==> src/rtl/fetch_unit.sv <==
// Pipelined instruction-fetch front end: issues sequential word reads, queues returned words with their PCs.
// Optional FETCH_ALIGN_FAULT_EN: a misaligned redirect latches `fault` and stalls fetch until an aligned redirect.
module fetch_unit #(
    parameter int          DEPTH    = 4,
    parameter logic [31:0] RESET_PC = 32'h0000_0000
) (
    input  logic        clk,
    input  logic        rst,
    output logic        read,
    output logic [31:0] address,
    output logic [3:0]  byteenable,
    input  logic        waitrequest,
    input  logic        readdatavalid,
    input  logic [31:0] agent_to_host,
    input  logic        redirect,
    input  logic [31:0] redirect_pc,
    output logic        ins_valid,
    input  logic        ins_ready,
    output logic [31:0] ins_word,
    output logic [31:0] ins_pc,
    output logic        fault
);

    localparam int AW = $clog2(DEPTH);
    localparam int CW = AW + 1;
    localparam int OW = CW + 1;

    logic [31:0]   fetch_pc;
    logic [31:0]   q_word  [DEPTH];
    logic [31:0]   q_pc    [DEPTH];
    logic [31:0]   tag_mem [DEPTH];
    logic [AW-1:0] q_rd, q_wr, tag_rd, tag_wr;
    logic [CW-1:0] count, outstanding, discard;

    logic          accept, hold, push, pop, can_issue, fault_n;
    logic [CW-1:0] count_n, out_n, discard_n;
    logic [OW-1:0] occ_n;
    logic [31:0]   target_pc, pc_base;

`ifdef FETCH_ALIGN_FAULT_EN
    logic fault_q;
    assign target_pc = redirect_pc;
    assign fault     = fault_q;
`else
    logic unused_pc_lsb;
    assign unused_pc_lsb = ^redirect_pc[1:0];
    assign target_pc     = {redirect_pc[31:2], 2'b00};
    assign fault         = 1'b0;
`endif

    assign byteenable = 4'b1111;
    assign ins_valid  = (count != '0) && !redirect && !fault;
    assign ins_word   = q_word[q_rd];
    assign ins_pc     = q_pc[q_rd];

    always_comb begin
        accept  = read && !waitrequest;
        hold    = read && waitrequest;
        pop     = ins_valid && ins_ready;
        push    = readdatavalid && (discard == '0) && !redirect;
        out_n   = outstanding + CW'(accept) - CW'(readdatavalid);
        count_n = redirect ? '0 : count + CW'(push) - CW'(pop);
        // A request stuck in waitrequest at redirect time will still be answered, so it is owed a drop too.
        discard_n = redirect ? out_n + CW'(hold)
                             : discard - CW'(readdatavalid && (discard != '0));
        pc_base = redirect ? target_pc : fetch_pc;
`ifdef FETCH_ALIGN_FAULT_EN
        fault_n = redirect ? (redirect_pc[1:0] != 2'b00) : fault_q;
`else
        fault_n = 1'b0;
`endif
        occ_n     = {1'b0, count_n} + {1'b0, out_n};
        can_issue = (occ_n < OW'(DEPTH)) && !fault_n;
    end

    always_ff @(posedge clk) begin
        if (rst) begin
            read        <= 1'b0;
            address     <= RESET_PC;
            fetch_pc    <= RESET_PC;
            count       <= '0;
            outstanding <= '0;
            discard     <= '0;
            q_rd        <= '0;
            q_wr        <= '0;
            tag_rd      <= '0;
            tag_wr      <= '0;
`ifdef FETCH_ALIGN_FAULT_EN
            fault_q     <= 1'b0;
`endif
        end else begin
            count       <= count_n;
            outstanding <= out_n;
            discard     <= discard_n;
`ifdef FETCH_ALIGN_FAULT_EN
            fault_q     <= fault_n;
`endif
            if (accept)
                tag_wr <= tag_wr + AW'(1);
            if (readdatavalid)
                tag_rd <= tag_rd + AW'(1);

            if (redirect) begin
                q_rd <= '0;
                q_wr <= '0;
            end else begin
                if (push)
                    q_wr <= q_wr + AW'(1);
                if (pop)
                    q_rd <= q_rd + AW'(1);
            end

            // fetch_pc is the next address to present; a held request keeps read/address untouched.
            if (hold) begin
                fetch_pc <= pc_base;
            end else if (can_issue) begin
                read     <= 1'b1;
                address  <= pc_base;
                fetch_pc <= pc_base + 32'd4;
            end else begin
                read     <= 1'b0;
                address  <= pc_base;
                fetch_pc <= pc_base;
            end
        end
    end

    always_ff @(posedge clk) begin
        if (!rst && accept)
            tag_mem[tag_wr] <= address;
        if (push) begin
            q_word[q_wr] <= agent_to_host;
            q_pc[q_wr]   <= tag_mem[tag_rd];
        end
    end

    always_ff @(posedge clk) begin
        if (!rst && push)
            assert (count != CW'(DEPTH));
    end

endmodule

==> config.mk <==
export PLATFORM = ihp-sg13g2
export DESIGN_NAME = fetch_unit
export DESIGN_NICKNAME = d
export VERILOG_FILES = /design/src/rtl/fetch_unit.sv
export SDC_FILE = /design/constraint.sdc
export NUM_CORES = 1
export LEC_CHECK = 0
export ABC_AREA = 1
export BUFFER_PORTS_ARGS = -buffer_cell sg13g2_buf_2
export CAP_MARGIN = 20
export CORE_MARGIN = 22
export CORE_UTILIZATION = 55
export DETAILED_ROUTE_END_ITERATION = 10
export MAX_ROUTING_LAYER = Metal4
export PLACE_DENSITY = 0.77
export SLEW_MARGIN = 20
export SYNTH_ARGS = -nofsm -noshare
export SYNTH_HDL_FRONTEND = slang
export SYNTH_SLANG_ARGS = --single-unit
==> constraint.sdc <==
create_clock -name clk -period 9.3 [get_ports clk]
set_input_delay 0.93 -clock clk [delete_from_list [all_inputs] [get_ports clk]]
set_output_delay 0.93 -clock clk [all_outputs]
set_load 0.02 [all_outputs]
# Word-level counts from Yosys, hierarchy flattened
# Memories as Yosys holds them, arrays and structs flattened. A register that Yosys moved wholly into a read port is not among the register bits.
# Index checks and enable logic that the tools add are counted.
# Widths: inputs -> output; s select.
# op_classes
bitwise_logic,0
n_addsub,12
n_mux,16
n_reduce_logical,15
magnitude_cmp,1
multipliers,0
eq_ne,0
n_div,0
shift,0
# ops
operator,count
$mux 32,3
$add 32x3->32 const B,1
$mux 2,6
$add 3x1->3,3
$sub 3x1->3,3
$add 2x1->2 const B,4
$logic_and 1x1->1,8
$mux 3,2
$reduce_bool 3->1,2
$mux 1,5
$add 3x3->4,1
$lt 4x3->1 const B,1
$logic_not 1->1,3
$logic_not 3->1,1
$reduce_or 2->1,1
# word_totals
wordCells,57
latch_bits,0
mem_bits_rw,384
reg_bits,82
mem_bits_ro,0
output_inout_bits,103
in_bits,70
memories,3
# memory_table
name,depth,width,rd,rd_ports_with_merged_regs,wr,line,source
q_pc,4,32,1,1,1,30,logic [31:0] q_pc [DEPTH];
q_word,4,32,1,1,1,29,logic [31:0] q_word [DEPTH];
tag_mem,4,32,1,1,1,31,logic [31:0] tag_mem [DEPTH];

# Logic depth before layout (Yosys ltp)
# Gate-level depths: netlist of run 1.
# depth
ltp_word,10
depth_mapped,29
ltp_nobuf,25

# Worst setup path after synthesis of run 1
# OpenSTA, ideal clock, no wires.
# synth_path
path_type,input to register
startpoint,in waitrequest
endpoint,reg fetch_pc[29]
setup_slack_ns,5.710
required_ns,9.179
n_path_buf,3
path_stages,24
setup_time_ns,0.121
arrival_time_ns,3.469
path_cell_list,nand2b_1 > buf_8 > xnor2_1 > nand2b_1 > nor2b_1 > a21oi_1 > xor2_1 > nand2_2 > nor2_2 > nand4_1 > buf_4 > nor3_2 > nand4_1 > nor3_2 > nand4_1 > nor3_2 > nand4_1 > buf_4 > nor4_2 > nand2_2 > nor3_2 > nand2_2 > o21ai_1 > nor2_2
# synth_via
elab_chain_cells,8
elab_cells_between_ends,9
cone_classes,3 x add/sub; 1 x order compare; 2 x mux; 3 x reduce/logical
# synth_lines
element,line,source
from (decl),12,"input logic waitrequest,"
$logic_not 1->1,57,accept = read && !waitrequest;
$logic_and 1x1->1,57,
$add 3x1->3,61,out_n = outstanding + CW'(accept) - CW'(readdatavalid);
$sub 3x1->3,61,
$add 3x3->4,72,"occ_n = {1'b0, count_n} + {1'b0, out_n};"
$lt 4x3->1,73,can_issue = (occ_n < OW'(DEPTH)) && !fault_n;
$mux 32,116,end else if (can_issue) begin
$mux 32 (*),114,if (hold) begin
to (signal assigned),115,fetch_pc <= pc_base;
to (signal assigned),119,fetch_pc <= pc_base + 32'd4;
to (signal assigned),123,fetch_pc <= pc_base;
to (decl),28,logic [31:0] fetch_pc;
# Mark *: on every way between the ends. The rest lies on a longest branch, timed or not.
# A chain may end at the register's enable or synchronous reset.

# Worst setup path after layout of run 1
# Same ends and word-level chain as after synthesis.

==> metrics.txt, run 1 <==
Top FF cell, synth dfrbpq_1; crit path cell chain buf_2, nand2b_1, xnor2_1, nand2b_1, nor2b_1, a21oi_1, xor2_1, nand2_2, nor2_2, nand4_1, nor3_2, nand4_1, nor3_2, nand4_1, nor3_2, nand4_1, nor4_2, nand2_2, nor3_2, nand2_2, o21ai_1, nor2_2; CP Class primary input to flop; CTS Buf Count 76; Fin. Hold Viols 0; fmax 244 MHz; FP Rows 70; Net Sw Frac 0.210; Crit path arrival time 4390 ps; top cells by instance count after synthesis nand2_1 (534), dfrbpq_1 (470), o21ai_1 (373), a21oi_1 (302), buf_1 (177); GRT Metal2 Usage 0.226; Synth top area share 0.587; num ports 173; post-synthesis simple-gate area fraction 0.161; Leakage 1700 nW; register area share after synthesis 0.587; Post-Route WL 71.0 mm; Die Y 311 µm; critical path startpoint category primary input; Initial Util 0.555; final slew viol count 0; ranking of synthesized cells by area dfrbpq_1 (59%), nand2_1 (9.9%), o21ai_1 (8.6%); Metal3 GRT Util 0.159; final net count 3248; main combinational cell family by area after synthesis compound AO/OA/AOI/OAI gates; post-cts resize count 0; final worst slack 5200 ps; share of cells above drive strength 1 0.0893; hpwl dp 54.4 mm; Critical Path Fanout Max 6; H-tree levels 4; total grt overflow 0; Slew @ Worst Pin 345 ps; status complete, but fails checks; setup bufs post-CTS 0; post-route ant nets 0; total die area 96700 µm²; Port Buffers 165; worst min-delay path class flop to flop; Wirelength per Cell 22.3 µm; largest net degree at the start of global routing 17; Clk Latency, worst-skew pair 400 ps; compound-gate portion of the synthesized area 0.184; drt first pass iters 4; first-pass GRT wire length 115 mm; # diodes 0; WP data required 9580 ps; number of DRC markers in iteration 0 793; Combinational Power Share 0.137; Slowest cell on crit path nand4_1; post-place setup slack 4850 ps; worst stage delay on the critical path 300 ps; Total Routing Usage GR 0.131; area grow syn2layout 22.2%; setup TNS 0 ps; Final Cycle Share 0.441; skew final 4.87 ps; post-synthesis area per instance 16.2 µm²; Synth area leader dfrbpq_1; maxcap violations 0; initial antenna violation count 0; vias in the first global route 18400; Gate Count Post-Synth 2415; relative slew slack 0.862; Clock Tree Buf Depth 3; XOR/XNOR Fraction of Synth Area 0.00370; unrepaired setup endpoints after global routing false; Final Critical Period 4100 ps; CTS tree built; Net Sw Power 1.27 mW; top-count cell post-synth nand2_1; total core area 70600 µm²; Final Setup Violations 0; Ys Warns 1; mux contribution to synthesized area 0; maximum vdd ir drop 0.00258 V; GRT Max-Usage Layer Metal2; hold_buf cts 0; unique cell type count in the Yosys netlist 34; total power 6.07 mW; Clk pwr share 0.307; CTS root buffer buf_8; DRC errors left 0; clock sinks 470; chip width 311 µm; Int Power 4.80 mW; failing checks max-fanout violations; PD cells 127 nW/µm²; crit path capture type flop; via count 17700; Seq pwr share 0.555; Global Route Metal4 Usage 0.000220; max-fanout violation count 1; post-synthesis register bit count 470; vias per cell 5.55; Post-Syn Area 39200 µm²; Final GP Congestion 0.658; # Taps 0; clk slew on worst S/H paths 20 ps
## layout make-up
type | instances | area [µm²]
Tie cell | 475 | 3450
Clock buffer | 81 | 3650
Clock inverter | 1 | 7.26
Sequential cell | 470 | 23000
Timing Repair Buffer | 406 | 3250
Multi-Input combinational cell | 1599 | 13700
Fill cell | 3358 | 22700
Inverter | 150 | 846
## layout by cell type, fill, tap and decap left out
cell and n:
inv_1 144, nand3_1 9, a21oi_2 2, a21oi_1 302, o21ai_1 373, nor3_2 7
tielo 1, buf_1 241, a21o_1 1, buf_8 1, xor2_1 4, nor2_1 130
inv_2 4, nand2b_1 52, a22oi_1 96, tiehi 474, nand2b_2 3, nor2b_2 3
inv_4 2, dfrbpq_1 470, nor3_1 33, buf_2 165, nand2_1 534, nand4_1 7
inv_8 1, nand2_2 9, and3_1 2, nor2_2 6, and2_1 2, xnor2_1 6
nor2b_1 17, buf_16 80, nor4_2 1
## registers in the layout (all words and copies together) (netlist names), 3 cells and up, named ones only
name / flops
fetch_pc: 32
tag_mem: 128
address: 32
discard: 3
q_word: 128
count: 3
outstanding: 3
q_pc: 128
## per-layer routing
layer | vias to the layer above | wire (µm)
Metal1 | 9450 | -
Metal2 | 7912 | 36900
Metal3 | 298 | 32600
Metal4 | 0 | 1480
Metal5 | - | 0
## worst max-delay path: cells and delay by family
family | cells | cell delay (ps)
xor gates and xnor gates | 2 | 380
AOI/OAI and AO/OA | 2 | 200
and+or+nand+nor | 17 | 2830
buffers and inverters | 1 | 60
## final timing paths
kind                                  start      endpoint  slack [ps]  depth (start not counted)
worst max-delay path            waitrequest  fetch_pc[29]        5200                         22
worst min-delay path            fetch_pc[0]   fetch_pc[0]         280                          1
worst max register to register         read  fetch_pc[29]        5600                         21
worst min register to register  fetch_pc[0]   fetch_pc[0]         280                          1
## metrics by stage
stage / cells / cell area (µm²) / hold slack [ps] / utilization
floorplan: 2888 / 42600 / 257 / -
finish: 3182 / 47900 / 276 / 0.678
CTS: 3182 / 47900 / 281 / 0.678
detailed placement: 3100 / 44200 / 275 / 0.627
global placement: 3100 / 44200 / 268 / 0.627
global route: 3182 / 47900 / 292 / 0.678
## power groups by stage
stage / clock, mW / combinational (mW) / sequential (mW)
2_1_floorplan: 0 / 0.540 / 3.36
3_3_place_gp: 0 / 0.802 / 3.38
3_5_place_dp: 0 / 0.831 / 3.39
4_1_cts: 1.88 / 0.841 / 3.38
5_1_grt: 1.95 / 0.941 / 3.40
6_report: 1.87 / 0.834 / 3.37
## logic make-up after synthesis
kind of cell	count (synthesis)
flops	470
compound gates	774
simple gates	815
xor+xnor	10
buf+inv	344
other cells	2
Power figures use the tool's default switching activity.
==> run 2: changes to the inputs <==
- clock period: 9.3 -> 3.9 ns (I/O delays scaled with it)
==> run 2 against run 1 <==
The run still ends with max-fanout violations unresolved; cell count hardly changed; cell area hardly changed; clock skew is 2.7 ps higher; setup slack worse by 4800 ps; global-route usage hardly changed; clock power is 140% higher; die area stayed put; power is 140% higher; count of clock-buffer cells in the layout stayed put; sequential share of layout area hardly changed; critical path type is now flop to flop; largest cell class unchanged.
==> metrics.txt, run 2 (same netlist as run 1, synthesis figures left out) <==
status complete, but fails checks; failing checks max-fanout violations; share of cells above drive strength 1 0.0895 (+0.000286); hpwl dp 55.0 mm (+1.0%); crit path capture type flop; Die Y 311 µm (unchanged); Final Setup Violations 0 (unchanged); PD cells 302 nW/µm² (+140%); Initial Util 0.555 (unchanged); Final Cycle Share 0.891; Seq pwr share 0.556 (about the same); DRC errors left 0 (unchanged); via count 17800 (+1.0%); CTS root buffer buf_8; Reg2Reg Setup Slack 420 ps (-5180 ps); vias in the first global route 18200 (-1.1%); Final GP Congestion 0.664 (+0.81%); setup TNS 0 ps (unchanged); unrepaired setup endpoints after global routing false; Leakage 1690 nW (-0.86%); Reg area 23000 µm² (unchanged); initial antenna violation count 0 (unchanged); number of DRC markers in iteration 0 800 (+0.88%); CTS Buf Count 76 (unchanged); chip width 311 µm (unchanged); total grt overflow 0 (unchanged); Final Critical Period 3480 ps; Wirelength per Cell 22.5 µm (+0.84%); most common cell after layout, fill and taps aside nand2_1; maximum vdd ir drop 0.00687 V (+170%); post-route ant nets 0 (unchanged); H-tree levels 4 (unchanged); first-pass GRT wire length 114 mm (-0.60%); total core area 70600 µm² (unchanged); Combinational Power Share 0.137 (about the same); CP delay by family, top simple AND/OR/NAND/NOR gates; worst min-delay path class primary input to flop; Crit path arrival time 3760 ps (-630 ps); clk slew on worst S/H paths 20 ps (about the same); CTS tree built; Clk Latency, worst-skew pair 400 ps (about the same); Net Sw Power 3.02 mW (+140%); CP Class flop to flop; num ports 173 (unchanged); fmax 288 MHz; clock sinks 470 (unchanged); Net Sw Frac 0.209 (-0.000697); relative slew slack 0.823 (-0.0392); area grow syn2layout 22.2% (about the same); WP data required 4180 ps (-5400 ps); Post-Route WL 71.6 mm (+0.88%); skew final 7.58 ps (+2.71 ps); Top Registers q_pc (128), q_word (128), tag_mem (128); Port Buffers 165 (unchanged); Fin. Hold Viols 0 (unchanged); final slew viol count 0 (unchanged); worst stage delay on the critical path 270 ps (-30 ps); Clock Tree Buf Depth 3 (unchanged); Clk pwr share 0.307 (about the same); Slowest cell on crit path nand4_1; vias per cell 5.61 (+0.99%); final net count 3249 (+0.031%); total power 14.5 mW (+140%); WP buf/inv 1 (unchanged); # fillers 3408 (+1.5%); critical path startpoint category flop; Int Power 11.4 mW (+140%); Critical Path Fanout Max 6 (unchanged); maxcap violations 0 (unchanged); drt first pass iters 5 (+1); max-fanout violation count 1 (unchanged); Total Routing Usage GR 0.131 (about the same); # diodes 0 (unchanged); most frequent cells in the layout nand2_1 (534), tiehi (474), dfrbpq_1 (470); largest net degree at the start of global routing 17 (unchanged); multi-input combinational cell area 13700 µm² (unchanged); crit path cell chain nand2b_1, xnor2_1, nand2b_1, nor2b_1, a21oi_1, xor2_1, nand2_2, nor2_2, nand4_1, nor3_2, nand4_1, nor3_2, nand4_1, nor3_2, nand4_1, buf_4, nor4_2, nand2_2, nor3_2, nand2_2, o21ai_1, nor2_2; # Taps 0 (unchanged); FP Rows 70 (unchanged); total die area 96700 µm² (unchanged); Slew @ Worst Pin 443 ps (+98.2 ps); post-cts resize count 0 (unchanged)
run 2: worst register-to-register path, stage delays in order (launching register included):
cell,delay (ps)
dfrbpq_1,190
nand2b_1,200
xnor2_1,170
nand2b_1,120
nor2b_1,40
a21oi_1,80
xor2_1,200
nand2_2,90
nor2_2,60
nand4_1,160
nor3_2,160
nand4_1,210
nor3_2,180
nand4_1,270
nor3_2,220
nand4_1,150
buf_4,120
nor4_2,170
nand2_2,120
nor3_2,140
nand2_2,120
o21ai_1,120
nor2_2,50
run 2: final timing paths:
kind / end / startpoint / cells after the start
max reg2reg: fetch_pc[29] / read / 22
max: fetch_pc[29] / read / 22
min reg2reg: fetch_pc[0] / fetch_pc[0] / 1
min: fetch_pc[16] / rst / 2
run 2: power groups by stage:
stage          clock network (mW)  registers, mW  logic [mW]
6_report                     4.44           8.04        1.99
5_1_grt                      4.67           8.10        2.24
4_1_cts                      4.48           8.05        2.01
3_5_place_dp                    0           8.09        1.99
3_3_place_gp                    0           8.06        1.92
2_1_floorplan                   0           8.00        1.29
run 2: final cells by class:
class / count / share of cell area
sequential: 470 / 0.480
inverter: 150 / 0.0176
multi-input combinational: 1599 / 0.286
clock inverter: 1 / 0.000151
clock buffer: 81 / 0.0762
tie: 475 / 0.0719
timing repair buffer: 407 / 0.0680
run 2: metrics by stage:
| stage | hold slack [ps] | instance area (µm²) | util | instances | setup slack, ps |
|---|---|---|---|---|---|
| after floorplan | 257 | 42600 | - | 2888 | 850 |
| after global placement | 272 | 44200 | 0.627 | 3100 | 191 |
| after detailed placement | 277 | 44200 | 0.627 | 3100 | 66.5 |
| after CTS | 170 | 47900 | 0.678 | 3182 | 324 |
| after global routing | 171 | 47900 | 0.679 | 3183 | 53.2 |
| final | 210 | 47900 | 0.679 | 3183 | 425 |
run 2: metal layers:
layer	vias to the layer above	global-route usage	share of wire	routed length (µm)
Metal4	0	0.00180	0.033	2370
Metal5	-	-	0	0
Metal2	7977	0.227	0.51	36400
Metal3	431	0.158	0.46	32800
Metal1	9433	-	-	-
run 2: timing repair:
action,CTS,global route
endpoints found under the hold margin,0,0
hold buffers,0,0
setup buffers,0,1
setup endpoints to repair,0,2
==> run 3: changes to the inputs <==
==> constraint.sdc (replaced) <==
create_clock -name clk -period 3.9 [get_ports clk]
set_input_delay 0.585 -clock clk [delete_from_list [all_inputs] [get_ports clk]]
set_output_delay 0.585 -clock clk [all_outputs]
set_load 0.02 [all_outputs]
==> run 3 against run 2 <==
The flow still finishes with violations (max-fanout violations); critical path depth is 1 higher; sequential share of layout area barely moved; clock skew decreased by 1.2 ps; worst hold slack improved by 62 ps; highest routed layer unchanged.
==> metrics.txt, run 3 (same netlist as run 1, synthesis figures left out) <==
Placed Instances 3095 (-0.16%); Metal2 Routed Length 36.7 mm (+0.92%); Final Setup Violations 0 (unchanged); CTS Buf Count 76 (unchanged); vias in the first global route 18400 (+0.93%); Slew @ Worst Pin 370 ps (-73.6 ps); DRC errors left 0 (unchanged); crit path cell chain buf_2, nand2b_1, xnor2_1, nand2b_1, nor2b_1, a21oi_1, xor2_1, nand2_2, nor2_2, nand4_1, nor3_2, nand4_1, nor3_2, nand4_1, nor3_2, nand4_1, buf_2, nor4_2, nand2_2, nor3_2, nand2_2, o21ai_1, nor2_2; Net Sw Frac 0.209 (-0.000366); hpwl dp 55.3 mm (+0.65%); maxcap violations 0 (unchanged); share of cells above drive strength 1 0.0899 (+0.000399); worst min-delay path class flop to flop; drt first pass iters 4 (-1); Seq pwr share 0.557 (about the same); PD cells 302 nW/µm² (about the same); Clock Tree Buf Depth 3 (unchanged); most common cell after layout, fill and taps aside nand2_1; # fillers 3337 (-2.1%); number of DRC markers in iteration 0 785 (-1.9%); clock sinks 470 (unchanged); Int Power 11.4 mW (about the same); clk slew on worst S/H paths 20 ps (about the same); CP Class primary input to flop; critical path startpoint category primary input; chip width 311 µm (unchanged); area grow syn2layout 22.2% (about the same); first-pass GRT wire length 114 mm (+0.24%); Net Sw Power 3.02 mW (-0.23%); Fin. Hold Viols 0 (unchanged); Total Routing Usage GR 0.131 (-0.000202); num ports 173 (unchanged); # diodes 0 (unchanged); unrepaired setup endpoints after global routing false; total power 14.5 mW (about the same); Clk pwr share 0.306 (about the same); GRT Metal2 Usage 0.226 (-0.00101); total grt overflow 0 (unchanged); Die Y 311 µm (unchanged); final worst slack 417 ps (-8.13 ps); relative slew slack 0.853 (+0.0293); failing checks max-fanout violations; final net count 3246 (-0.092%); Global Route Metal4 Usage 0.00110 (-0.000704); crit path capture type flop; post-route ant nets 0 (unchanged); Leakage 1700 nW (+0.87%); skew final 6.33 ps (-1.24 ps); wire length on Metal3 32.9 mm (+0.28%); most frequent cells in the layout nand2_1 (534), tiehi (474), dfrbpq_1 (470); final slew viol count 0 (unchanged); Slowest cell on crit path nand4_1; Port Buffers 165 (unchanged); H-tree levels 4 (unchanged); CTS tree built; Crit path arrival time 3760 ps (about the same); Metal3 GRT Util 0.159 (+0.000832); total die area 96700 µm² (unchanged); Final Critical Period 3480 ps (+8.13 ps); largest net degree at the start of global routing 17 (unchanged); WL Metal4 1.72 mm (-27%); Initial Util 0.555 (unchanged); hold slack 272 ps (+61.6 ps); GRT Max-Usage Layer Metal2; maximum vdd ir drop 0.0111 V (+62%); Combinational Power Share 0.137 (about the same); Design Area, Final 47900 µm² (about the same); Wirelength per Cell 22.4 µm (-0.21%); Clk Latency, worst-skew pair 400 ps (about the same); Final GP Congestion 0.664 (about the same); Critical Path Fanout Max 6 (unchanged); # Taps 0 (unchanged); post-place setup slack -51.9 ps (-118 ps); Placement Cell Area 44200 µm² (about the same); via count 17800 (-0.35%); worst stage delay on the critical path 280 ps (about the same); Top Registers q_pc (128), q_word (128), tag_mem (128); CTS root buffer buf_8; vias per cell 5.59 (-0.26%); status complete, but fails checks; Final Cycle Share 0.893 (+0.00208); WP data required 4180 ps (about the same); fmax 287 MHz (-0.23%); FP Rows 70 (unchanged); Finished Layout Cells 3180 (-0.094%); initial antenna violation count 0 (unchanged); Post-Route WL 71.4 mm (-0.31%); total core area 70600 µm² (unchanged); max-fanout violation count 1 (unchanged)
==> run 3: cell count changes in the layout (fill, tap and decap cells not counted), sizes merged <==
| cell | delta |
|---|---|
| buf | -3 |
==> run 3: per-stage QoR <==
stage | TNS, ps | utilization
floorplan | 0 | -
global placement | 0 | 0.626
finish | 0 | 0.678
global route | 0 | 0.678
detailed placement | -51.9 | 0.626
CTS | 0 | 0.678
==> run 3: worst max-delay path: cells and delay by family <==
kind	cells	cell delay [ps]
xor gates and xnor gates	2	370
and+or+nand+nor	17	2420
buffers and inverters	2	180
AOI/OAI and AO/OA	2	220
==> run 3: timing repair <==
action,4_1_cts,5_1_grt
setup buffers,0,3
endpoints found under the setup margin,0,1
resized for setup,0,0
hold buffers,0,0
==> run 3: routing by layer <==
layer	vias up	share of wire
Metal1	9429	-
Metal2	8011	0.51
Metal3	338	0.46
Metal4	0	0.024
Metal5	-	0
==> run 3: path summary, 6_finish.rpt <==
path,start,to,slack (ps),depth (start not counted)
setup / recovery,waitrequest,fetch_pc[29],420,23
hold / removal,fetch_pc[0],fetch_pc[0],270,1
setup reg to reg,read,fetch_pc[29],480,22
hold reg to reg,fetch_pc[0],fetch_pc[0],270,1
==> run 3: power by group through the flow <==
stage,logic (mW),clock network [mW],registers (mW)
final,1.99,4.43,8.05
after global routing,2.23,4.65,8.11
after CTS,2.01,4.47,8.05
after detailed placement,1.99,0,8.10
after global placement,1.92,0,8.07
after floorplan,1.29,0,8.00
==> run 3: layout make-up <==
class	count	area, µm²	share of cell area
inverter	150	846	0.0177
clock inverter	1	7.26	0.000152
sequential	470	23000	0.481
tie	475	3450	0.0720
multi-input combinational	1599	13700	0.286
clock buffer	81	3650	0.0763
timing repair buffer	404	3240	0.0675
